This design was run with modified .lib files in place of the original ASAP7 PDK's. Gate delays, capacitances and power were changed (see the excerpt below), so these are not the results of the original ASAP7. The PDK's .lef, .gds and wire RC files are unchanged.

**config.mk**
```make
export PLATFORM = asap7
export DESIGN_NAME = bit_scan_64b_flat
export DESIGN_NICKNAME = d
export VERILOG_FILES = /design/src/rtl/bit_scan_64b_pkg.sv /design/src/rtl/bit_scan_64b_if.sv /design/src/rtl/bit_scan_64b_pri_enc.sv /design/src/rtl/bit_scan_64b.sv /design/src/flat_wrapper.sv
export SDC_FILE = /design/constraint.sdc
export NUM_CORES = 1
export LEC_CHECK = 0
export BC_NLDM_LIB_FILES = /design/modified/asap7sc7p5t_AO_RVT_FF_nldm_211120.lib /design/modified/asap7sc7p5t_INVBUF_RVT_FF_nldm_220122.lib /design/modified/asap7sc7p5t_OA_RVT_FF_nldm_211120.lib /design/modified/asap7sc7p5t_SIMPLE_RVT_FF_nldm_211120.lib /design/modified/asap7sc7p5t_SEQ_RVT_FF_nldm_220123.lib
export BUFFER_PORTS_ARGS = -buffer_cell BUFx3_ASAP7_75t_R
export CAP_MARGIN = 20
export CORE_MARGIN = 1
export CORE_UTILIZATION = 50
export CORNER = BC
export DETAILED_ROUTE_END_ITERATION = 8
export PLACE_DENSITY = 0.78
export SYNTH_ARGS = -nofsm -noshare
export SYNTH_HDL_FRONTEND = slang
export SYNTH_HIERARCHICAL = 1
export SYNTH_MINIMUM_KEEP_SIZE = 0
export SYNTH_SLANG_ARGS = --single-unit
```
**constraint.sdc**
```tcl
# times in ps, capacitances in fF
create_clock -name clk_i -period 590 [get_ports clk_i]
set_input_delay 29.5 -clock clk_i [delete_from_list [all_inputs] [get_ports clk_i]]
set_output_delay 29.5 -clock clk_i [all_outputs]
set_load 1 [all_outputs]
```
**src/rtl/bit_scan_64b_pkg.sv**
```systemverilog
// Shared types and helpers for the bit_scan_64b set-bit enumerator.
// Optional build macro: BIT_SCAN_MSB_FIRST_EN (descending index order).
package bit_scan_pkg;

  typedef enum logic [1:0] {
    IDLE = 2'd0,
    SCAN = 2'd1,
    DONE = 2'd2
  } state_t;

  // Index width for a mask of the given width; never less than one bit.
  function automatic int idx_w(input int width);
    return (width > 1) ? $clog2(width) : 1;
  endfunction

endpackage

```
**src/rtl/bit_scan_64b_if.sv**
```systemverilog
// Index stream from bit_scan_64b to its consumer (valid/ready with last marker).
interface bit_scan_64b_if #(
  parameter int IDX_W = 6
);
  logic             valid;
  logic             ready;
  logic [IDX_W-1:0] data;
  logic             last;

  modport master (output valid, output data, output last, input ready);
  modport slave  (input valid, input data, input last, output ready);
endinterface

```
**src/rtl/bit_scan_64b_pri_enc.sv**
```systemverilog
// Combinational priority encoder: index of the first set bit plus an any-set flag.
// Search direction: lowest bit first, or highest bit first when
// BIT_SCAN_MSB_FIRST_EN is defined. Returns index 0 when no bit is set.
module pri_enc #(
  parameter int WIDTH = 64,
  parameter int IDX_W = 6
) (
  input  logic [WIDTH-1:0] data_i,
  output logic [IDX_W-1:0] idx_o,
  output logic             any_o
);

  // Scan so that the winning bit is the one written last in the loop.
  always_comb begin
    idx_o = '0;
    any_o = 1'b0;
`ifdef BIT_SCAN_MSB_FIRST_EN
    for (int i = 0; i < WIDTH; i++) begin
      if (data_i[i]) begin
        idx_o = IDX_W'(i);
        any_o = 1'b1;
      end
    end
`else
    for (int i = WIDTH - 1; i >= 0; i--) begin
      if (data_i[i]) begin
        idx_o = IDX_W'(i);
        any_o = 1'b1;
      end
    end
`endif
  end

endmodule

```
**src/rtl/bit_scan_64b.sv**
```systemverilog
// Iterative set-bit enumerator: loads a mask on init_i and streams the index of
// every set bit, one per accepted beat, then pulses done_o.
// Optional build macro: BIT_SCAN_MSB_FIRST_EN (highest index first).
//
// state | meaning
// ------+-----------------------------------------------------------
// IDLE  | waiting for init_i; mask_r empty
// SCAN  | emitting indices of the bits still pending in mask_r
// DONE  | one-cycle done_o pulse; init_i ignored here
module bit_scan_64b
  import bit_scan_pkg::*;
#(
  parameter int DATA_WIDTH = 64,
  parameter bit OUT_REG    = 1'b1
) (
  input  logic                  clk_i,
  input  logic                  rst_n_i,
  input  logic                  init_i,
  input  logic [DATA_WIDTH-1:0] data_i,
  output logic                  busy_o,
  output logic                  done_o,
  bit_scan_64b_if.master        out_if
);

  localparam int IDX_W = idx_w(DATA_WIDTH);
  localparam logic [DATA_WIDTH-1:0] ONE = {{(DATA_WIDTH-1){1'b0}}, 1'b1};

  state_t                state;
  logic [DATA_WIDTH-1:0] mask_r;
  logic                  busy_r;
  logic                  done_r;
  logic                  out_vld_r;
  logic                  out_last_r;
  logic [IDX_W-1:0]      out_idx_r;

  logic [IDX_W-1:0]      enc_idx;
  logic                  enc_any;
  logic [DATA_WIDTH-1:0] mask_clr;
  logic                  enc_last;
  logic                  hs;
  logic                  load;

  pri_enc #(
    .WIDTH (DATA_WIDTH),
    .IDX_W (IDX_W)
  ) u_pri_enc (
    .data_i (mask_r),
    .idx_o  (enc_idx),
    .any_o  (enc_any)
  );

  // Mask with the selected bit removed; if nothing else remains it was the last one.
  always_comb begin
    mask_clr = mask_r & ~(ONE << enc_idx);
    enc_last = enc_any && (mask_clr == '0);
  end

  // Handshake and refill decisions. With the output register, mask_r only holds
  // bits not yet moved into the register, so the register refills as it drains.
  always_comb begin
    hs   = 1'b0;
    load = 1'b0;
    if (OUT_REG) begin
      hs   = out_vld_r && out_if.ready;
      load = (state == SCAN) && enc_any && (!out_vld_r || out_if.ready);
    end else begin
      hs   = (state == SCAN) && out_if.ready;
    end
  end

  // Sequencer FSM with mask clearing and the optional output register.
  always_ff @(posedge clk_i or negedge rst_n_i) begin
    if (!rst_n_i) begin
      state      <= IDLE;
      mask_r     <= '0;
      busy_r     <= 1'b0;
      done_r     <= 1'b0;
      out_vld_r  <= 1'b0;
      out_last_r <= 1'b0;
      out_idx_r  <= '0;
    end else begin
      case (state)
        IDLE: begin
          if (init_i) begin
            mask_r <= data_i;
            busy_r <= 1'b1;
            if (data_i == '0) begin
              state  <= DONE;
              done_r <= 1'b1;
            end else begin
              state <= SCAN;
            end
          end
        end
        SCAN: begin
          if (OUT_REG) begin
            if (load) begin
              mask_r     <= mask_clr;
              out_vld_r  <= 1'b1;
              out_idx_r  <= enc_idx;
              out_last_r <= enc_last;
            end else if (hs) begin
              out_vld_r  <= 1'b0;
              out_idx_r  <= '0;
              out_last_r <= 1'b0;
            end
            if (hs && out_last_r) begin
              state  <= DONE;
              done_r <= 1'b1;
            end
          end else if (hs) begin
            mask_r <= mask_clr;
            if (enc_last) begin
              state  <= DONE;
              done_r <= 1'b1;
            end
          end
        end
        DONE: begin
          state  <= IDLE;
          busy_r <= 1'b0;
          done_r <= 1'b0;
        end
        default: begin
          state  <= IDLE;
          busy_r <= 1'b0;
          done_r <= 1'b0;
        end
      endcase
    end
  end

  // Output mux: registered stage, or index decoded straight from mask_r.
  always_comb begin
    if (OUT_REG) begin
      out_if.valid = out_vld_r;
      out_if.data  = out_idx_r;
      out_if.last  = out_last_r;
    end else begin
      out_if.valid = (state == SCAN);
      out_if.data  = (state == SCAN) ? enc_idx : '0;
      out_if.last  = (state == SCAN) && enc_last;
    end
  end

  assign busy_o = busy_r;
  assign done_o = done_r;

endmodule
```
**src/flat_wrapper.sv**
```systemverilog
// flat-port wrapper written by rule: the top's interface ports become plain ports
module bit_scan_64b_flat import bit_scan_pkg::*;
#(
  parameter int DATA_WIDTH = 64,
  parameter bit OUT_REG    = 1'b1
)
  (clk_i, rst_n_i, init_i, data_i, busy_o, done_o, out_if_valid, out_if_data, out_if_last, out_if_ready);
  bit_scan_64b_if out_if_i ();
  input  logic clk_i;
  input  logic rst_n_i;
  input  logic init_i;
  input  logic [DATA_WIDTH-1:0] data_i;
  output logic busy_o;
  output logic done_o;
  output wire logic [$bits(out_if_i.valid)-1:0] out_if_valid;
  output wire logic [$bits(out_if_i.data)-1:0] out_if_data;
  output wire logic [$bits(out_if_i.last)-1:0] out_if_last;
  input wire logic [$bits(out_if_i.ready)-1:0] out_if_ready;
  assign out_if_valid = out_if_i.valid;
  assign out_if_data = out_if_i.data;
  assign out_if_last = out_if_i.last;
  assign out_if_i.ready = out_if_ready;
  bit_scan_64b #(.DATA_WIDTH(DATA_WIDTH), .OUT_REG(OUT_REG)) u_core (.clk_i(clk_i), .rst_n_i(rst_n_i), .init_i(init_i), .data_i(data_i), .busy_o(busy_o), .done_o(done_o), .out_if(out_if_i));
endmodule
```
**asap7_excerpts/config.mk**
```make
# Excerpt of asap7/config.mk
# The design's config.mk overrides what is set with ?=.
export DONT_USE_CELLS          = *x1p*_ASAP7* *xp*_ASAP7*
export DONT_USE_CELLS          += SDF* ICG*
export PLACE_DENSITY ?= 0.60
export MIN_ROUTING_LAYER       ?= M2
export MIN_CLK_ROUTING_LAYER   ?= M4
export MAX_ROUTING_LAYER       ?= M7
```
**asap7_excerpts/tech.lef**
```lef
# Excerpt of asap7/lef/asap7_tech_1x_201209.lef
LAYER M1
  TYPE ROUTING ;
  DIRECTION VERTICAL ;
  PITCH 0.036 ;
  WIDTH 0.018 ;
END M1
LAYER M2
  TYPE ROUTING ;
  DIRECTION HORIZONTAL ;
  WIDTH 0.018 ;
  PITCH 0.045 0.036 ;
END M2
LAYER M3
  TYPE ROUTING ;
  DIRECTION VERTICAL ;
  PITCH 0.036 ;
  WIDTH 0.018 ;
END M3
LAYER M4
  TYPE ROUTING ;
  DIRECTION HORIZONTAL ;
  PITCH 0.048 ;
  WIDTH 0.024 ;
END M4
LAYER M5
  TYPE ROUTING ;
  DIRECTION VERTICAL ;
  PITCH 0.048 ;
  WIDTH 0.024 ;
END M5
LAYER M6
  TYPE ROUTING ;
  DIRECTION HORIZONTAL ;
  PITCH 0.064 ;
  WIDTH 0.032 ;
END M6
LAYER M7
  TYPE ROUTING ;
  DIRECTION VERTICAL ;
  PITCH 0.064 ;
  WIDTH 0.032 ;
  TYPE ROUTING ;
  DIRECTION VERTICAL ;
END M7
# Excerpt of asap7/lef/asap7sc7p5t_28_R_1x_220121a.lef
SITE asap7sc7p5t
  CLASS CORE ;
  SIZE 0.054 BY 0.270 ;
END asap7sc7p5t
```
**asap7_excerpts/setRC.tcl**
```tcl
# Excerpt of asap7/setRC.tcl
# Resistance in kohm and capacitance in fF, per um of wire. Final timing uses extracted values instead.
set_layer_rc -layer M2 -resistance 4.62311E-02 -capacitance 1.84542E-01
set_layer_rc -layer M3 -resistance 3.63251E-02 -capacitance 1.53955E-01
set_layer_rc -layer M4 -resistance 2.03083E-02 -capacitance 1.89434E-01
set_layer_rc -layer M5 -resistance 1.93005E-02 -capacitance 1.71593E-01
set_layer_rc -layer M6 -resistance 1.18619E-02 -capacitance 1.76146E-01
set_layer_rc -layer M7 -resistance 1.25311E-02 -capacitance 1.47030E-01
set_wire_rc -signal -resistance 3.23151E-02 -capacitance 1.73323E-01
set_wire_rc -clock -resistance 5.13971E-02 -capacitance 1.44549E-01
```
**asap7_excerpts/modified/cells.lib**
```liberty
/* modified .lib: these are not the original PDK's values */
/* Excerpt of the modified library that the flow read. Cells: for some kinds of gate, the type with
   the most total area after synthesis (run 1). Some cells of the worst setup path after synthesis
   (run 1) are included. Delay tables are given for some arcs of that path, cut to the rows and
   columns near its slews and loads. Where several tables fit an arc's edges, the slowest sets its
   delay; tables that set no delay on this path are left out. Further tables are examples, with
   their first few index points only. Units and nominal conditions, the same in each file, are given
   once. Everything else is left out. */
/* /design/modified/asap7sc7p5t_AO_RVT_FF_nldm_211120.lib (modified) */
library (asap7sc7p5t_AO_RVT_FF_nldm_211120) {
  delay_model : table_lookup;
  capacitive_load_unit (1,ff);
  leakage_power_unit : "1pW";
  time_unit : "1ps";
  voltage_unit : "1V";
  nom_voltage : 0.77;
  lu_table_template (delay_template_7x7_x1) {
    variable_1 : input_net_transition;
    variable_2 : total_output_net_capacitance;
  }
  power_lut_template (power_template_7x7_x1) {
    variable_1 : input_transition_time;
    variable_2 : total_output_net_capacitance;
  }
  cell (AO21x1_ASAP7_75t_R) {
    area : 0.08748;
    leakage_power () {
      value : 131.224;
    }
    pin (Y) {
      direction : output;
      function : "(A1 * A2) + (B)";
      internal_power () {
        related_pin : "B";
        when : "(!A1 * !A2)";
        rise_power (power_template_7x7_x1) {
          index_1 ("5, 10, 20");
          index_2 ("0.72, 1.44");
          values ( \
            "0.100896, 0.105643", \
            "0.0960514, 0.0999572", \
            "0.0932148, 0.0967553" \
          );
        }
      }
    }
    pin (A1) {
      direction : input;
      capacitance : 0.626208;
    }
    pin (A2) {
      direction : input;
      capacitance : 0.640515;
    }
    pin (B) {
      direction : input;
      capacitance : 0.640808;
    }
  }
  cell (AO221x1_ASAP7_75t_R) {
    area : 0.1458;
    pin (Y) {
      direction : output;
      function : "(A1 * A2) + (B1 * B2) + (C)";
      timing () {
        related_pin : "B1";
        timing_sense : positive_unate;
        timing_type : combinational;
        when : "(A1 * !A2 * B2 * !C)";
        cell_fall (delay_template_7x7_x1) {
          index_1 ("5, 10, 20");
          index_2 ("0.72, 1.44, 2.88");
          values ( \
            "21.5954, 24.5085, 29.3533", \
            "22.9982, 25.9099, 30.7479", \
            "26.2006, 29.0882, 33.9266" \
          );
        }
      }
    }
    pin (A1) {
      direction : input;
      capacitance : 0.529642;
    }
    pin (A2) {
      direction : input;
      capacitance : 0.495114;
    }
    pin (B1) {
      direction : input;
      capacitance : 0.576139;
    }
    pin (B2) {
      direction : input;
      capacitance : 0.542962;
    }
    pin (C) {
      direction : input;
      capacitance : 0.539756;
    }
  }
}
/* /design/modified/asap7sc7p5t_INVBUF_RVT_FF_nldm_220122.lib (modified) */
library (asap7sc7p5t_INVBUF_RVT_FF_nldm_211120) {
  lu_table_template (delay_template_7x7_x1) {
    variable_1 : input_net_transition;
    variable_2 : total_output_net_capacitance;
  }
  power_lut_template (power_template_7x7_x1) {
    variable_1 : input_transition_time;
    variable_2 : total_output_net_capacitance;
  }
  cell (BUFx2_ASAP7_75t_R) {
    area : 0.0729;
    leakage_power () {
      value : 217.447;
    }
    pin (Y) {
      direction : output;
      function : "A";
    }
    pin (A) {
      direction : input;
      capacitance : 0.513567;
    }
  }
  cell (BUFx6f_ASAP7_75t_R) {
    area : 0.1458;
    pin (Y) {
      direction : output;
      function : "A";
      timing () {
        related_pin : "A";
        timing_sense : positive_unate;
        timing_type : combinational;
        cell_rise (delay_template_7x7_x1) {
          index_1 ("20, 40, 80");
          index_2 ("5.76, 11.52");
          values ( \
            "10.7101, 12.5526", \
            "12.9284, 14.817", \
            "15.8318, 17.7835" \
          );
        }
      }
    }
    pin (A) {
      direction : input;
      capacitance : 1.18651;
    }
  }
  cell (INVx1_ASAP7_75t_R) {
    area : 0.04374;
    leakage_power () {
      value : 65.2324;
    }
    pin (Y) {
      direction : output;
      function : "!A";
      timing () {
        related_pin : "A";
        timing_sense : negative_unate;
        timing_type : combinational;
        cell_fall (delay_template_7x7_x1) {
          index_1 ("20, 40, 80");
          index_2 ("0.72, 1.44");
          values ( \
            "6.77167, 9.24578", \
            "8.50943, 11.8452", \
            "10.5616, 15.0377" \
          );
        }
      }
      internal_power () {
        related_pin : "A";
        rise_power (power_template_7x7_x1) {
          index_1 ("5, 10, 20");
          index_2 ("0.72, 1.44, 2.88");
          values ( \
            "0.126452, 0.130234, 0.133337", \
            "0.121752, 0.124028, 0.126332", \
            "0.123394, 0.124283, 0.125025" \
          );
        }
      }
    }
    pin (A) {
      direction : input;
      capacitance : 0.813622;
    }
  }
}
/* /design/modified/asap7sc7p5t_OA_RVT_FF_nldm_211120.lib (modified) */
library (asap7sc7p5t_OA_RVT_FF_nldm_211120) {
  lu_table_template (delay_template_7x7_x1) {
    variable_1 : input_net_transition;
    variable_2 : total_output_net_capacitance;
  }
  cell (OA211x2_ASAP7_75t_R) {
    area : 0.11664;
    leakage_power () {
      value : 235.122;
    }
    pin (Y) {
      direction : output;
      function : "(A1 * B * C) + (A2 * B * C)";
      timing () {
        related_pin : "B";
        timing_sense : positive_unate;
        timing_type : combinational;
        when : "(A1 * A2 * C)";
        cell_fall (delay_template_7x7_x1) {
          index_1 ("5, 10");
          index_2 ("1.44, 2.88, 5.76");
          values ( \
            "16.6211, 18.4924, 21.4649", \
            "17.6504, 19.5196, 22.4989" \
          );
        }
      }
    }
    pin (A1) {
      direction : input;
      capacitance : 0.557401;
    }
    pin (A2) {
      direction : input;
      capacitance : 0.587532;
    }
    pin (B) {
      direction : input;
      capacitance : 0.450128;
    }
    pin (C) {
      direction : input;
      capacitance : 0.460679;
    }
  }
}
/* /design/modified/asap7sc7p5t_SIMPLE_RVT_FF_nldm_211120.lib (modified) */
library (asap7sc7p5t_SIMPLE_RVT_FF_nldm_250407) {
  lu_table_template (delay_template_7x7) {
    variable_1 : input_net_transition;
    variable_2 : total_output_net_capacitance;
  }
  cell (AND4x1_ASAP7_75t_R) {
    area : 0.10206;
    cell_leakage_power : 128.391;
    leakage_power () {
      value : 128.391;
    }
    pin (Y) {
      direction : output;
      function : "(A * B * C * D)";
    }
    pin (A) {
      direction : input;
      capacitance : 0.637862;
    }
    pin (B) {
      direction : input;
      capacitance : 0.595443;
    }
    pin (C) {
      direction : input;
      capacitance : 0.593748;
    }
    pin (D) {
      direction : input;
      capacitance : 0.611154;
    }
  }
  cell (AND5x1_ASAP7_75t_R) {
    area : 0.11664;
    pin (Y) {
      direction : output;
      function : "(A * B * C * D * E)";
      timing () {
        related_pin : "D";
        timing_sense : positive_unate;
        timing_type : combinational;
        cell_rise (delay_template_7x7) {
          index_1 ("5, 10, 20");
          index_2 ("5.76, 11.52");
          values ( \
            "28.7554, 39.4201", \
            "29.2674, 39.9426", \
            "30.1545, 40.8161" \
          );
        }
      }
    }
    pin (A) {
      direction : input;
      capacitance : 0.548808;
    }
    pin (B) {
      direction : input;
      capacitance : 0.505408;
    }
    pin (C) {
      direction : input;
      capacitance : 0.504037;
    }
    pin (D) {
      direction : input;
      capacitance : 0.503725;
    }
    pin (E) {
      direction : input;
      capacitance : 0.543593;
    }
  }
  cell (NAND2x1_ASAP7_75t_R) {
    area : 0.08748;
    cell_leakage_power : 86.8971;
    leakage_power () {
      value : 86.8971;
    }
    pin (Y) {
      direction : output;
      function : "(!A) + (!B)";
      timing () {
        related_pin : "A";
        timing_sense : negative_unate;
        timing_type : combinational;
        cell_rise (delay_template_7x7) {
          index_1 ("5, 10, 20");
          index_2 ("0.72, 1.44, 2.88");
          values ( \
            "6.51415, 8.19605, 11.4654", \
            "7.89094, 9.58289, 12.8745", \
            "10.3272, 12.3404, 15.7618" \
          );
        }
      }
    }
    pin (A) {
      direction : input;
      capacitance : 1.17609;
    }
    pin (B) {
      direction : input;
      capacitance : 1.1778;
    }
  }
  cell (NOR2x1_ASAP7_75t_R) {
    area : 0.08748;
    cell_leakage_power : 115.141;
    leakage_power () {
      value : 115.141;
    }
    pin (Y) {
      direction : output;
      function : "(!A * !B)";
      timing () {
        related_pin : "A";
        timing_sense : negative_unate;
        timing_type : combinational;
        cell_rise (delay_template_7x7) {
          index_1 ("5, 10");
          index_2 ("0.72, 1.44");
          values ( \
            "7.48223, 9.5654", \
            "8.8262, 10.9759" \
          );
        }
      }
    }
    pin (A) {
      direction : input;
      capacitance : 1.30733;
    }
    pin (B) {
      direction : input;
      capacitance : 1.32503;
    }
  }
  cell (OR4x1_ASAP7_75t_R) {
    area : 0.10206;
    cell_leakage_power : 97.6548;
    leakage_power () {
      value : 97.6548;
    }
    pin (Y) {
      direction : output;
      function : "(A) + (B) + (C) + (D)";
    }
    pin (A) {
      direction : input;
      capacitance : 0.84087;
    }
    pin (B) {
      direction : input;
      capacitance : 0.785466;
    }
    pin (C) {
      direction : input;
      capacitance : 0.783788;
    }
    pin (D) {
      direction : input;
      capacitance : 0.806967;
    }
  }
  cell (OR5x1_ASAP7_75t_R) {
    area : 0.11664;
    pin (Y) {
      direction : output;
      function : "(A) + (B) + (C) + (D) + (E)";
      timing () {
        related_pin : "D";
        timing_sense : positive_unate;
        timing_type : combinational;
        cell_fall (delay_template_7x7) {
          index_1 ("5, 10");
          index_2 ("0.72, 1.44");
          values ( \
            "20.4702, 22.5655", \
            "21.0862, 23.1828" \
          );
        }
      }
    }
    pin (A) {
      direction : input;
      capacitance : 0.726195;
    }
    pin (B) {
      direction : input;
      capacitance : 0.668772;
    }
    pin (C) {
      direction : input;
      capacitance : 0.666207;
    }
    pin (D) {
      direction : input;
      capacitance : 0.666726;
    }
    pin (E) {
      direction : input;
      capacitance : 0.718911;
    }
  }
  cell (TIEHIx1_ASAP7_75t_R) {
    area : 0.04374;
    cell_leakage_power : 2.06698;
    leakage_power () {
      value : 2.06698;
    }
    pin (H) {
      direction : output;
      function : "1";
    }
  }
}
/* /design/modified/asap7sc7p5t_SEQ_RVT_FF_nldm_220123.lib (modified) */
library (asap7sc7p5t_SEQ_RVT_FF_nldm_220123) {
  lu_table_template (delay_template_7x7) {
    variable_1 : input_net_transition;
    variable_2 : total_output_net_capacitance;
  }
  power_lut_template (passive_power_template_7x1) {
    variable_1 : input_transition_time;
  }
  cell (DFFASRHQNx1_ASAP7_75t_R) {
    area : 0.37908;
    leakage_power () {
      value : 413.756;
    }
    pin (QN) {
      direction : output;
      function : "IQN";
      timing () {
        related_pin : "CLK";
        timing_sense : non_unate;
        timing_type : rising_edge;
        cell_fall (delay_template_7x7) {
          index_1 ("5, 10");
          index_2 ("1.44, 2.88");
          values ( \
            "48.5288, 56.1079", \
            "50.3735, 57.9534" \
          );
        }
      }
    }
    pin (CLK) {
      direction : input;
      capacitance : 0.488057;
      internal_power () {
        when : "(!D * !RESETN * !SETN * !QN)";
        rise_power (passive_power_template_7x1) {
          index_1 ("5, 10");
          values ( \
            "0.257565, 0.253838" \
          );
        }
      }
    }
    pin (D) {
      direction : input;
      capacitance : 0.604726;
    }
    pin (RESETN) {
      direction : input;
      capacitance : 0.778822;
    }
    pin (SETN) {
      direction : input;
      capacitance : 1.12953;
    }
    ff (IQN,IQNN) {
      clear : "!SETN";
      clocked_on : "CLK";
      next_state : "!D";
      preset : "!RESETN";
    }
  }
}
```
(results with the modified .lib)
# After elaboration in Yosys (flattened, before gate mapping)
# Index checks and enable logic that the tools add are counted.
totals:
  out_inout_bits: 10
  wordCells: 179
  reg_bits: 76
  inputBits: 68
op_classes:
  mux: 146
  shifts: 1
  eq_ne: 5
  n_reduce_logical: 17
  bitwise_logic: 3
op_table:
  columns: ["cell", "count"]
  rows:
  - ["$mux 6", 66]
  - ["$logic_not 64->1", 2]
  - ["$mux 64", 2]
  - ["$pmux 64 s2", 1]
  - ["$mux 1", 71]
  - ["$and 64x64->64", 1]
  - ["$not 64->64", 1]
  - ["$shl 1x6->64 const A", 1]
  - ["$mux 2", 3]
  - ["$reduce_and 2->1", 3]
  - ["$reduce_and 3->1", 2]
  - ["$logic_and 1x1->1", 5]
  - ["$ne 2x1->1 const B", 2]
  - ["$ne 2x2->1 const B", 2]
  - ["$pmux 1 s2", 2]
  - ["$pmux 2 s2", 1]
  - ["$reduce_bool 2->1", 2]
  - ["$eq 2x1->1 const B", 1]
  - ["$logic_not 2->1", 1]
  - ["$logic_not 1->1", 1]
  - ["$logic_or 1x1->1", 1]
  - ["$not 1->1", 1]

# Depth between registers and ports, before layout
# Gate-level depths: netlist (run 1).
logic_depth:
  ltp_word: 70
  mapped_depth: 23
  mapped_depth_nobuf: 22

# Cells and area by module
# The synthesis (run 1) kept the hierarchy.
by_module_without_submodules:
  columns: ["mod", "cells_per_inst", "area_each_um2", "seq_area_each_um2", "n_inst"]
  rows:
  - ["bit_scan_64b", 535, 68.847, 28.810, 1]
  - ["pri_enc", 159, 13.807, 0.000, 1]

# Worst setup path after synthesis (run 1)
# No wires, ideal clock.
synth_path:
  kind: "register to register"
  startpoint: "register u_core.mask_r[61]"
  endpoint: "register u_core.out_last_r (netlist: u_core/out_if.last)"
  synth_period_minus_slack_ps: 444.7
  n_path_buf: 1
  t_arrival_ps: 426.8
  required_time_ps: 572.0
  stages_incl_launch_ff: 23
  setup_slack_ps: 145.3
  path_cell_list: "DFFASRHQNx1 > INVx1 > INVx1 > OA211x2 > OA21x2 > OA211x2 > OA21x2 > OR5x1 > OA211x2 > OR5x1 > OA211x2 > OR5x1 > OA211x2 > OR5x1 > AO221x1 > AOI221x1 > BUFx6f > AND4x2 > AO21x1 > AND4x1 > AND5x1 > AND5x1 > AO32x2"
synth_via:
  elab_chain_len: 68
synth_lines:
  columns: ["item", "line", "text"]
  rows:
  - ["from (decl)", "bit_scan_64b.sv:29", "logic [DATA_WIDTH-1:0] mask_r;"]
  - ["from (signal assigned)", "bit_scan_64b.sv:85", "mask_r <= data_i;"]
  - ["from (signal assigned)", "bit_scan_64b.sv:98", "mask_r <= mask_clr;"]
  - ["from (signal assigned)", "bit_scan_64b.sv:112", "mask_r <= mask_clr;"]
  - ["$mux 6 (62 in series)", "bit_scan_64b_pri_enc.sv:26", "if (data_i[i]) begin"]
  - ["named net u_core.enc_idx[0]", "bit_scan_64b.sv:36", "logic [IDX_W-1:0] enc_idx;"]
  - ["$shl 1x6->64", "bit_scan_64b.sv:54", "mask_clr = mask_r & ~(ONE << enc_idx);"]
  - ["$not 64->64", "bit_scan_64b.sv:54", null]
  - ["$and 64x64->64", "bit_scan_64b.sv:54", null]
  - ["$logic_not 64->1", "bit_scan_64b.sv:55", "enc_last = enc_any && (mask_clr == '0);"]
  - ["$logic_and 1x1->1", "bit_scan_64b.sv:55", null]
  - ["$mux 1", "bit_scan_64b.sv:97", "if (load) begin"]
  - ["to (signal assigned)", "bit_scan_64b.sv:101", "out_last_r <= enc_last;"]
  - ["to (decl)", "bit_scan_64b.sv:33", "logic out_last_r;"]
# The timed path passes the listed nets, and every way through them passes these cells.
# A chain may end at the register's enable or synchronous reset.

# Worst setup path in the final report (run 1)
# Same ends and word-level chain as after synthesis.

# The excerpt's cells in the synthesized netlist (run 1)
synth_cell_usage:
  columns: ["cell", "count", "area_um2"]
  rows:
  - ["DFFASRHQNx1", 76, 28.810]
  - ["AO21x1", 205, 17.933]
  - ["INVx1", 118, 5.161]
  - ["NOR2x1", 27, 2.362]
  - ["BUFx2", 31, 2.260]
  - ["OR4x1", 20, 2.041]
  - ["OR5x1", 14, 1.633]
  - ["AND4x1", 13, 1.327]
  - ["OA211x2", 10, 1.166]
  - ["AND5x1", 6, 0.700]
  - ["BUFx6f", 2, 0.292]
  - ["NAND2x1", 2, 0.175]
  - ["AO221x1", 1, 0.146]
  - ["TIEHIx1", 1, 0.044]
  - ["other types (22)", 168, 18.604]
  - ["all cells", 694, 82.654]

# Cell delays on the worst setup path before layout (run 1)
# No wires, ideal clock.
synth_path_start:
  kind: "register to register"
  launch_clock_arrival_ps: 0.0
synth_arcs:
  columns: ["cell", "pins", "edges", "input_transition_ps", "load_fF", "cell_delay_ps"]
  rows:
  - ["DFFASRHQNx1", "CLK->QN", "rise->fall", 0.0, 2.71, 53.3]
  - ["INVx1", "A->Y", "fall->rise", 31.1, 2.91, 17.4]
  - ["INVx1", "A->Y", "rise->fall", 22.2, 0.44, 6.0]
  - ["OA211x2", "B->Y", "fall->fall", 6.9, 0.64, 16.0]
  - ["OA21x2", "A1->Y", "fall->fall", 6.0, 0.59, 10.2]
  - ["OA211x2", "A2->Y", "fall->fall", 3.9, 0.64, 13.3]
  - ["OA21x2", "A1->Y", "fall->fall", 6.0, 0.67, 10.3]
  - ["OR5x1", "D->Y", "fall->fall", 4.0, 0.45, 19.6]
  - ["OA211x2", "C->Y", "fall->fall", 6.5, 0.67, 16.9]
  - ["OR5x1", "D->Y", "fall->fall", 6.0, 0.45, 19.8]
  - ["OA211x2", "C->Y", "fall->fall", 6.5, 0.67, 16.9]
  - ["OR5x1", "D->Y", "fall->fall", 6.0, 0.45, 19.8]
  - ["OA211x2", "C->Y", "fall->fall", 6.5, 0.67, 16.9]
  - ["OR5x1", "D->Y", "fall->fall", 6.0, 0.58, 20.2]
  - ["AO221x1", "B1->Y", "fall->fall", 7.0, 0.99, 23.2]
  - ["AOI221x1", "B1->Y", "fall->rise", 11.6, 2.28, 19.5]
  - ["BUFx6f", "A->Y", "rise->rise", 33.4, 8.92, 13.2]
  - ["AND4x2", "B->Y", "rise->rise", 8.2, 5.01, 22.0]
  - ["AO21x1", "A2->Y", "rise->rise", 15.4, 0.61, 16.6]
  - ["AND4x1", "D->Y", "rise->rise", 8.4, 0.54, 14.2]
  - ["AND5x1", "E->Y", "rise->rise", 6.2, 0.50, 19.4]
  - ["AND5x1", "D->Y", "rise->rise", 7.4, 0.52, 19.3]
  - ["AO32x2", "A3->Y", "rise->rise", 7.5, 0.60, 22.5]
synth_path_end:
  t_arrival_ps: 426.8
  required_time_ps: 572.0
  setup_slack_ps: 145.3

(results with the modified .lib)
==> summary.md, run 1 <==
| Metric | Value |
|---|---|
| WHS | `-0.00406 ps` |
| Drt pass-1 iters | `4` |
| DRC | `0` |
| Gate power share | `between 60 and 70%` |
| GRT Overall Usage | `11.5%` |
| Top post-synthesis cells by area | `DFFASRHQNx1 35%, AO21x1 22%, AOI21x1 11%` |
| Post-place setup slack | `126 ps` |
| Largest area contributor in the netlist | `DFFASRHQNx1` |
| DIE AREA | `221 µm²` |
| Synth-to-Final Area Change | `15.3%` |
| 1st-iter DRT viols | `271` |
| Flops & latches, synth | `76` |
| Flop pwr share | `25.0%` |
| Crit end category | `flop` |
| Violated checks | `negative hold slack` |
| TritonCTS clock tree | `built` |
| CTS Buf Count | `9` |
| Synth warnings | `34` |
| Ports | `roughly 80` |
| Post-route ant nets | `0` |
| Die Ht | `14.9 µm` |
| VDD IR max | `around 5.6 mV` |
| XOR/XNOR Fraction of Synth Area | `0%` |
| H-tree level count | `3` |
| First-pass GRT wire length | `approximately 3300 µm` |
| Area share of and/or/nand/nor cells after synthesis | `16.8%` |
| Hold_buf cts | `0` |
| Proportion of layout cells with a drive suffix above 1 | `roughly 19%` |
| Worst-Skew Late Latency | `30 ps` |
| Post-layout util | `58.7%` |
| Power Density | `15000 nW/µm²` |
| Seq/Total Area, Yosys | `34.9%` |
| Power consumption | `0.00143 W` |
| Wirelength per Cell | `between 2 and 2.5 µm` |
| Slew HR | `~39%` |
| Adder-Cell Fraction of Synth Area | `0%` |
| Min cycle time layout | `around 470 ps` |
| Rows | `47` |
| DR vias/cell | `7.81` |
| Ant diodes | `0` |
| Gpl congestion | `0.613` |
| Status | `complete, but fails checks` |
| Area of the mapped netlist | `~83 µm²` |
| Syn avg cell area | `roughly 0.12 µm²` |
| Setup violators final | `0` |
| Nets | `~890` |
| Fin. max-slew vios | `0` |
| Worst Hold Class | `in2async` |
| Setup repair bufs after CTS | `0` |
| CP Data Required Time | `between 600 and 700 ps` |
| Total gr overflow | `0` |
| Fmax | `2.11 GHz` |
| Critical Path Start Type | `flop` |
| Core box area | `162 µm²` |
| HPWL after detailed placement | `1610 µm` |
| Internal power | `0.000684 W` |
| Static Leakage | `85.7 nW` |
| Maxcap violations | `0` |
| RSZ-0062 raised after global routing | `false` |
| NetSw | `0.000743 W` |
| Port buffer count | `between 70 and 80` |
| Post-synthesis compound-gate area fraction | `about two fifths` |
| Worst clock skew | `2.41 ps` |
| Synth top area share | `34.9%` |
| Clock power share | `9.4%` |
| Final-report hold violation count | `1` |
| Post-CTS Resized | `0` |
| Yosys cell types | `36` |
| Crit path kind | `reg2reg` |
| Sw Share | `52.0%` |
| Total number of vias | `7221` |
| Root buffer cell | `BUFx4` |
| Worst-Margin Slew | `196 ps` |
| CTS sink cnt | `76` |
| Final Cycle Share | `about four fifths` |
| Pin count of the biggest net entering global routing | `a little under 80` |
| CP max FO | `25` |
| Main combinational cell family by area after synthesis | `compound AO/OA/AOI/OAI gates` |
| Worst EP arrival | `488 ps` |
| Starting density of the core | `50.9%` |
| Die Width | `14.9 µm` |
| Syn Inst Count | `694` |
| Setup WS post-layout | `116 ps` |
| Worst-path clk slew | `12 ps` |
| DRT Wirelength | `2100 µm` |
| Final TNS setup | `0 ps` |
| Vias in the first global route | `6646` |
| CTS max path bufs | `2` |
-- cells in the mapped netlist --
cell / count
AO21x1: 205
INVx1: 118
DFFASRHQNx1: 76
AOI21x1: 75
BUFx2: 31
NOR2x1: 27
OR4x1: 20
AO32x1: 16
OR3x1: 15
OR5x1: 14
AND4x1: 13
AND2x2: 10
OA211x2: 10
OA21x2: 10
AND3x1: 9
OR2x2: 9
AND4x2: 6
AND5x1: 6
OR3x4: 3
AOI211x1: 2
BUFx6f: 2
INVx4: 2
NAND2x1: 2
AND2x4: 1
AND3x4: 1
AO221x1: 1
AO32x2: 1
AOI221x1: 1
BUFx12f: 1
BUFx3: 1
INVx2: 1
INVx3: 1
NOR2x2: 1
NOR3x1: 1
OR2x4: 1
TIEHIx1: 1
-- path summary, 6_finish.rpt --
kind                                        from                     to  slack, ps  depth (start not counted)
max in group asynchronous                rst_n_i      u_core/mask_r[52]        553                          1
min in group clk_i                    data_i[50]      u_core/mask_r[50]          7                          2
setup / recovery               u_core/mask_r[61]     u_core/out_if.last        116                         22
hold reg to reg            u_core/out_if.data[4]  u_core/out_if.data[4]         55                          2
hold / removal                           rst_n_i      u_core/mask_r[22]     -0.004                          1
setup reg to reg               u_core/mask_r[61]     u_core/out_if.last        116                         22
-- cells by family (layout without fill, tap and decap cells) --
kind of cell | count (synthesis) | in the layout
compound gates | 321 | 321
other cells | 1 | 76
simple gates | 139 | 139
buf+inv | 157 | 218
flops | 76 | 76
-- per-layer routing --
metal,global-route usage [%],vias up,wire (µm)
M3,23.4,617,1050
M2,25.7,3872,718
M4,2.64,80,238
M7,0,-,0
M5,4.55,0,97
M6,0,0,0
M1,-,2652,-
-- layout by cell type, fill, tap and decap left out, types with 2 or more instances in the layout --
master / synthesis / routed
AND4x1: 13 / 13
INVx2: 1 / 2
OR3x1: 15 / 15
OR4x1: 20 / 20
NOR2x1: 27 / 27
AND5x1: 6 / 6
OR5x1: 14 / 14
TIEHIx1: 1 / 76
OA21x2: 10 / 10
AND4x2: 6 / 6
AOI21x1: 75 / 75
BUFx4: 0 / 9
AOI211x1: 2 / 2
NAND2x1: 2 / 2
INVx4: 2 / 2
INVx1: 118 / 118
AND3x1: 9 / 9
AO21x1: 205 / 204
OA211x2: 10 / 10
AO32x1: 16 / 16
BUFx3: 1 / 80
OR3x4: 3 / 3
AND2x2: 10 / 10
BUFx16f: 0 / 4
OR2x2: 9 / 9
DFFASRHQNx1: 76 / 76
-- power groups by stage --
stage	logic [W]	registers [W]	clock network, W
2_1_floorplan	0.000829	0.000336	0
3_3_place_gp	0.000906	0.000355	0
3_5_place_dp	0.000916	0.000357	0
4_1_cts	0.000919	0.000355	0.000135
5_1_grt	0.000967	0.000362	0.000140
6_report	0.000937	0.000356	0.000134
-- through the flow --
stage               instances  instance area (µm²)
global route              924                 95.3
floorplan                 769                 85.9
global placement          909                 92.9
detailed placement        909                 92.9
finish                    924                 95.3
CTS                       924                 95.3
-- critical path, stage by stage (launching register included) --
cell	delay, ps
DFFASRHQNx1	59
INVx1	18
NOR2x1	12
AO21x1	19
AO21x1	17
AO21x1	17
AO21x1	17
AO21x1	17
AO21x1	17
AO21x1	18
AO21x1	18
AOI211x1	13
OR3x1	11
AOI211x1	15
OA211x2	16
OA211x2	20
NOR2x2	36
AND3x1	26
AO21x1	20
AND4x1	14
AND5x1	20
AND4x1	13
AO32x2	23
-- flip-flops by register name, summed over array words and instances (netlist names) --
register	count
u_core/done_o	1
u_core/busy_o	1
u_core/state	2
u_core/out_if.valid	1
u_core/mask_r	64
u_core/out_if.data	6
u_core/out_if.last	1
-- cell type report --
cell class / instances / area [µm²]
tie cells: 76 / 3.32
fillers: 905 / 67.1
clock inverters: 1 / 0.0583
clock buffers: 14 / 2.27
flip-flops and latches: 76 / 28.8
repair buffers: 81 / 7.14
inverters: 122 / 5.47
well taps: 94 / 2.74
multi-input cells: 460 / 45.4
No activity file was read; power rests on OpenSTA's default activity.
==> run 2: changes to the inputs <==
--- a/config.mk
+++ b/config.mk
@@ -12,7 +12,7 @@
 export CORE_UTILIZATION = 50
 export CORNER = BC
 export DETAILED_ROUTE_END_ITERATION = 8
-export PLACE_DENSITY = 0.78
+export PLACE_DENSITY = 0.8
 export SYNTH_ARGS = -nofsm -noshare
 export SYNTH_HDL_FRONTEND = slang
 export SYNTH_HIERARCHICAL = 1
==> constraint.sdc (replaced) <==
# times in ps, capacitances in fF
create_clock -name clk_i -period 390 [get_ports clk_i]
set_input_delay 19.5 -clock clk_i [delete_from_list [all_inputs] [get_ports clk_i]]
set_output_delay 19.5 -clock clk_i [all_outputs]
set_load 1 [all_outputs]
(results with the modified .lib)
==> run 2 against run 1 <==
The run ends with negative hold slack, negative setup slack unresolved. Via count up 10%. Hold slack worse by 2.1 ps. Cell count up 19%. Routed wire length up 9.4%. Register-to-register slack worse by 160 ps. Combinational power up 86%. Critical path depth up 1. Setup slack worse by 160 ps. Count of clock-buffer cells in the layout down 5. Global-route usage up 0.93 points. Critical endpoint unchanged.
==> summary.md, run 2 (synthesis results as in run 1) <==
| Metric | Value |
|---|---|
| Status | `complete, but fails checks` |
| Violated checks | `negative hold slack, negative setup slack` |
| Total gr overflow | `0` |
| Setup violators final | `56` |
| WHS | `-2.11 ps` |
| CP delay by family, top | `compound AO/OA/AOI/OAI gates` |
| Power Density | `21600 nW/µm²` |
| Final Cycle Share | `111%` |
| RSZ-0062 raised after global routing | `true` |
| DIE AREA | `221 µm²` |
| Final-report hold violation count | `10` |
| Slew HR | `50.2%` |
| Synth-to-Final Area Change | `34.2%` |
| Final Cell Area | `111 µm²` |
| Critical Path Start Type | `flop` |
| Port buffer count | `77` |
| Root buffer cell | `BUFx4` |
| Rows | `between 40 and 50` |
| M4 Track Usage GR | `3.68%` |
| Worst EP arrival | `445 ps` |
| Crit end category | `flop` |
| Post-route ant nets | `0` |
| Static Leakage | `120 nW` |
| Vias in the first global route | `7174` |
| CTS Buf Count | `9` |
| VDD IR max | `5.65 mV` |
| Core box area | `162 µm²` |
| Setup WS post-layout | `-41.1 ps` |
| Slowest-stage cell, CP | `DFFASRHQNx1` |
| First-pass GRT wire length | `3580 µm` |
| 1st-iter DRT viols | `277` |
| GRT Overall Usage | `approximately an eighth` |
| Worst Hold Class | `in2async` |
| Min cycle time layout | `approximately 430 ps` |
| Wirelength per Cell | `2.10 µm` |
| Post-place setup slack | `-35.1 ps` |
| Worst-Margin Slew | `159 ps` |
| Grt M3 use | `about a quarter` |
| Die Width | `14.9 µm` |
| Die Ht | `14.9 µm` |
| Ant diodes | `0` |
| Starting density of the core | `50.9%` |
| DRC | `0` |
| Max reg flops | `64` |
| Crit path kind | `reg2reg` |
| TritonCTS clock tree | `built` |
| DR vias/cell | `7.27` |
| Most common cell after layout, fill and taps aside | `AO21x1` |
| Slack of the worst reg-to-reg path | `-41 ps` |
| CTS sink cnt | `76` |
| WP buf/inv | `4` |
| Pin count of the biggest net entering global routing | `between 70 and 80` |
| DRT Wirelength | `2300 µm` |
| HPWL after detailed placement | `1720 µm` |
| Worst-Skew Late Latency | `30 ps` |
| DP Area | `101 µm²` |
| CP Data Required Time | `403 ps` |
| CP max FO | `6` |
| Drt pass-1 iters | `4` |
| Worst clock skew | `approximately 2.9 ps` |
| Fmax | `2.32 GHz` |
| Total number of vias | `7977` |
| Gpl congestion | `0.600` |
| Worst path cell trace | `INVx1, INVx2, AO21x1, OA21x2, OA211x2, OA21x2, OR5x1, OA211x2, OR5x1, OA211x2, OR5x1, OA211x2, OR5x1, AO221x1, AOI221x1, BUFx3, BUFx6f, AND4x2, AO21x1, AO32x1, AND4x1, AND4x1, AO32x2` |
| Maxcap violations | `0` |
| Fill cell count | `roughly 830` |
| Most frequent cells in the layout | `204 x AO21x1, 158 x BUFx3, 117 x INVx1` |
| Busiest grt layer | `M2` |
| M2 Resource Use GR | `28.8%` |
| Fin. max-slew vios | `0` |
| Most flops, register | `u_core/mask_r` |
| H-tree level count | `3` |
| Proportion of layout cells with a drive suffix above 1 | `33.6%` |
| Nets | `between 1000 and 1500` |
| Worst-path clk slew | `13 ps` |
| CTS max path bufs | `2` |
| Largest stage delay, worst path | `52 ps` |
| Power consumption | `~0.0024 W` |
| Ports | `78` |
## run 2: changes by cell type in the layout (fill, tap and decap cells not counted), moves of 3 or more
cell / change
BUFx6f: +17
BUFx4f: +7
BUFx12f: +3
BUFx16f: -3
AND3x2: +4
INVx2: +4
BUFx3: +78
AND3x1: -5
BUFx2: +65
AND2x2: -4
AND2x4: +4
## run 2: final cells by class
cell class	instances	area (µm²)	share of cell area, %
Clock buffer	9	0.919	0.828
Multi-Input combinational cell	460	46.0	41.5
Inverter	122	5.48	4.94
Timing Repair Buffer	253	23.2	20.9
Tap cell	94	2.74	2.47
Clock inverter	7	0.467	0.421
Tie cell	76	3.32	3.00
Sequential cell	76	28.8	26.0
## run 2: worst register-to-register path, delay by kind of cell, from the launching register on
kind | cells | stage delay, ps
simple gates | 7 | 125
buf+inv | 4 | 41
flops | 1 | 52
compound gates | 12 | 197
## run 2: metal layers
metal	vias to the layer above	routed length, µm	part of all wire (%)
M1	2997	-	-
M2	4207	772	34
M3	701	1140	49
M4	72	324	14
M5	0	65	2.8
M6	0	0	0
M7	-	0	0
## run 2: final timing paths
path	from	end	cells past startpoint
min in group clk_i	data_i[54]	u_core/mask_r[54]	3
setup reg to reg	u_core/mask_r[59]	u_core/out_if.last	23
hold / removal	rst_n_i	u_core/mask_r[39]	4
hold reg to reg	u_core/out_if.data[4]	u_core/out_if.data[4]	2
max in group asynchronous	rst_n_i	u_core/mask_r[0]	4
setup / recovery	u_core/mask_r[59]	u_core/out_if.last	23
## run 2: what timing repair did
item | 4_1_cts | 5_1_grt
hold buffers | 65 | 1
hold endpoints to repair | 92 | 38
pin swaps | 23 | 35
gates resized for setup | 13 | 38
setup buffers | 2 | 12
endpoints found under the setup margin | 44 | 64
## run 2: metrics by stage
stage	util (%)	instances	TNS, ps
detailed placement	62.4	1002	-267
global route	68.3	1097	-1334
finish	68.3	1097	-786
CTS	66.7	1085	-395
global placement	62.4	1002	-191
floorplan	-	769	-105
## run 2: where the power goes
| group | switching (W) | internal (W) |
|---|---|---|
| combinational | 0.000973 | 0.000765 |
| sequential | 0.000135 | 0.000371 |
| clock | 0.000110 | 0.0000420 |
==> run 3: changes to the inputs <==
--- a/config.mk
+++ b/config.mk
@@ -11,6 +11,7 @@
 export CORE_MARGIN = 1
 export CORE_UTILIZATION = 50
 export CORNER = BC
+export CTS_BUF_LIST = BUFx16f_ASAP7_75t_R
 export DETAILED_ROUTE_END_ITERATION = 8
 export PLACE_DENSITY = 0.8
 export SYNTH_ARGS = -nofsm -noshare
(results with the modified .lib)
==> run 3 against run 2 <==
The flow still finishes with violations (negative hold slack, negative setup slack). Routed wire length decreased by 3.6%. Cell count decreased by 6.3%. Via count decreased by 4.1%. Power increased by 3.9%. Combinational power about the same. Sequential share of layout area increased by 0.84 points. Highest routed layer unchanged.
==> summary.md, run 3 (synthesis results as in run 1) <==
| Metric | Value |
|---|---|
| Violated checks | `negative hold slack, negative setup slack` |
| VDD IR max | `6.04 mV` |
| Post-placement cell count | `approximately 1000` |
| Rows | `47` |
| Worst-Skew Late Latency | `about 24 ps` |
| Max reg flops | `64` |
| Setup violators final | `55` |
| TritonCTS clock tree | `built` |
| DRC | `0` |
| CP Data Required Time | `396 ps` |
| Worst clock skew | `2.65 ps` |
| Critical Path Start Type | `flop` |
| Final Cycle Share | `110%` |
| DP Area | `approximately 100 µm²` |
| Status | `complete, but fails checks` |
| DR vias/cell | `7.44` |
| DRT Wirelength | `2220 µm` |
| H-tree level count | `3` |
| Register area | `between 20 and 30 µm²` |
| Post-place setup slack | `-35.1 ps` |
| Min cycle time layout | `between 400 and 500 ps` |
| Most flops, register | `u_core/mask_r` |
| Most common cell after layout, fill and taps aside | `AO21x1` |
| Post-route ant nets | `0` |
| Total number of vias | `7646` |
| Worst-Margin Slew | `168 ps` |
| Setup WS post-layout | `-39.8 ps` |
| GRT Overall Usage | `12.1%` |
| Static Leakage | `116 nW` |
| CTS sink cnt | `76` |
| Fin. max-slew vios | `0` |
| Final-report hold violation count | `1` |
| Root buffer cell | `BUFx16f` |
| Worst EP arrival | `about 440 ps` |
| HPWL after detailed placement | `1720 µm` |
| Post-layout util | `66.2%` |
| Fill cell count | `854` |
| CTS Buf Count | `9` |
| Worst-path clk slew | `7 ps` |
| CP max FO | `6` |
| Die Width | `around 15 µm` |
| Starting density of the core | `50.9%` |
| Proportion of layout cells with a drive suffix above 1 | `28.7%` |
| Maxcap violations | `0` |
| Final Cell Area | `107 µm²` |
| Port buffer count | `77` |
| 1st-iter DRT viols | `264` |
| Fmax | `2.33 GHz` |
| Area of the multi-input gates | `46.1 µm²` |
| First-pass GRT wire length | `3440 µm` |
| Ant diodes | `0` |
| Total gr overflow | `0` |
| Vias in the first global route | `6866` |
| CTS max path bufs | `2` |
| Power Density | `23200 nW/µm²` |
| Die Ht | `14.9 µm` |
| Non-filler cells, final | `1028` |
| Crit path kind | `reg2reg` |
| Wirelength per Cell | `2.16 µm` |
| Worst Hold Class | `in2async` |
| Gpl congestion | `0.600` |
| Nets | `roughly 1000` |
| Drt pass-1 iters | `4` |
| RSZ-0062 raised after global routing | `true` |
| Crit end category | `flop` |
| WHS | `-0.0311 ps` |
| Synth-to-Final Area Change | `30.0%` |
| Ports | `78` |
| Slew HR | `between 40% and 50%` |
| Most frequent cells in the layout | `204 x AO21x1, 157 x BUFx3, 117 x INVx1` |
| DIE AREA | `221 µm²` |
| Core box area | `162 µm²` |
| Pin count of the biggest net entering global routing | `77` |
==> run 3: changes by cell type in the layout (fill, tap and decap cells not counted) <==
| cell | previous run | this run |
|---|---|---|
| BUFx3 | 158 | 157 |
| BUFx12f | 3 | 2 |
| BUFx16f | 1 | 9 |
| BUFx6f | 18 | 17 |
| AND3x2 | 4 | 3 |
| BUFx2 | 66 | 1 |
| AND3x4 | 2 | 3 |
| BUFx4 | 9 | 0 |
==> run 3: path summary, 6_finish.rpt <==
kind | endpoint | depth (start not counted) | slack [ps] | from
setup / recovery | u_core/out_if.last | 23 | -40 | u_core/mask_r[59]
hold / removal | u_core/mask_r[39] | 2 | -0.03 | rst_n_i
setup reg to reg | u_core/out_if.last | 23 | -40 | u_core/mask_r[59]
hold reg to reg | u_core/out_if.data[0] | 2 | 54 | u_core/out_if.data[0]
max in group asynchronous | u_core/mask_r[8] | 2 | 339 | rst_n_i
min in group clk_i | u_core/mask_r[50] | 2 | 4 | data_i[50]
==> run 3: what timing repair did <==
action                     4_1_cts  5_1_grt
pin swaps                       25       34
setup endpoints to repair       43       64
setup buffers                    2        9
gates resized for setup         12       36
hold buffers                     0        1
hold endpoints to repair         0        4
==> run 3: cell type report <==
| type | instances | area share (%) |
|---|---|---|
| tie cells | 76 | 3.09 |
| clock inverters | 7 | 0.434 |
| flip-flops and latches | 76 | 26.8 |
| inverters | 122 | 5.10 |
| multi-input cells | 460 | 42.9 |
| repair buffers | 184 | 16.4 |
| clock buffers | 9 | 2.69 |
| well taps | 94 | 2.55 |
==> run 3: routing by layer <==
metal / vias to the layer above / track usage (%) / routed length [µm]
M7: - / 0 / 0
M6: 0 / 0 / 0
M5: 0 / 3.36 / 69
M4: 58 / 3.58 / 313
M3: 683 / 23.7 / 1080
M2: 4046 / 28.4 / 758
M1: 2859 / - / -
==> run 3: per-stage QoR <==
step	setup TNS [ps]	power (W)
after CTS	-378	0.00241
after detailed placement	-267	0.00211
final	-732	0.00249
after global routing	-1310	0.00257
after floorplan	-105	0.00177
after global placement	-191	0.00210
==> run 3: critical path, cell delays in order (launching register included) <==
cell and delay (ps):
DFFASRHQNx1 49, INVx1 14, INVx2 6, AO21x1 16, OA21x2 11, OA211x2 13, OA21x2 11, OR5x1 18
OA211x2 16, OR5x1 17, OA211x2 17, OR5x1 21, OA211x2 17, OR5x1 21, AO221x1 24, AOI221x1 13
BUFx3 13, BUFx6f 8, AND4x2 18, AO21x1 15, AO32x1 20, AND4x1 15, AND4x1 14, AO32x2 23
==> run 3: report_power, final <==
group	internal [W]	leakage (nW)	switching [W]
Clock	0.000142	7.93	0.000132
Sequential	0.000374	18.7	0.000136
Combinational	0.000740	89.8	0.000967
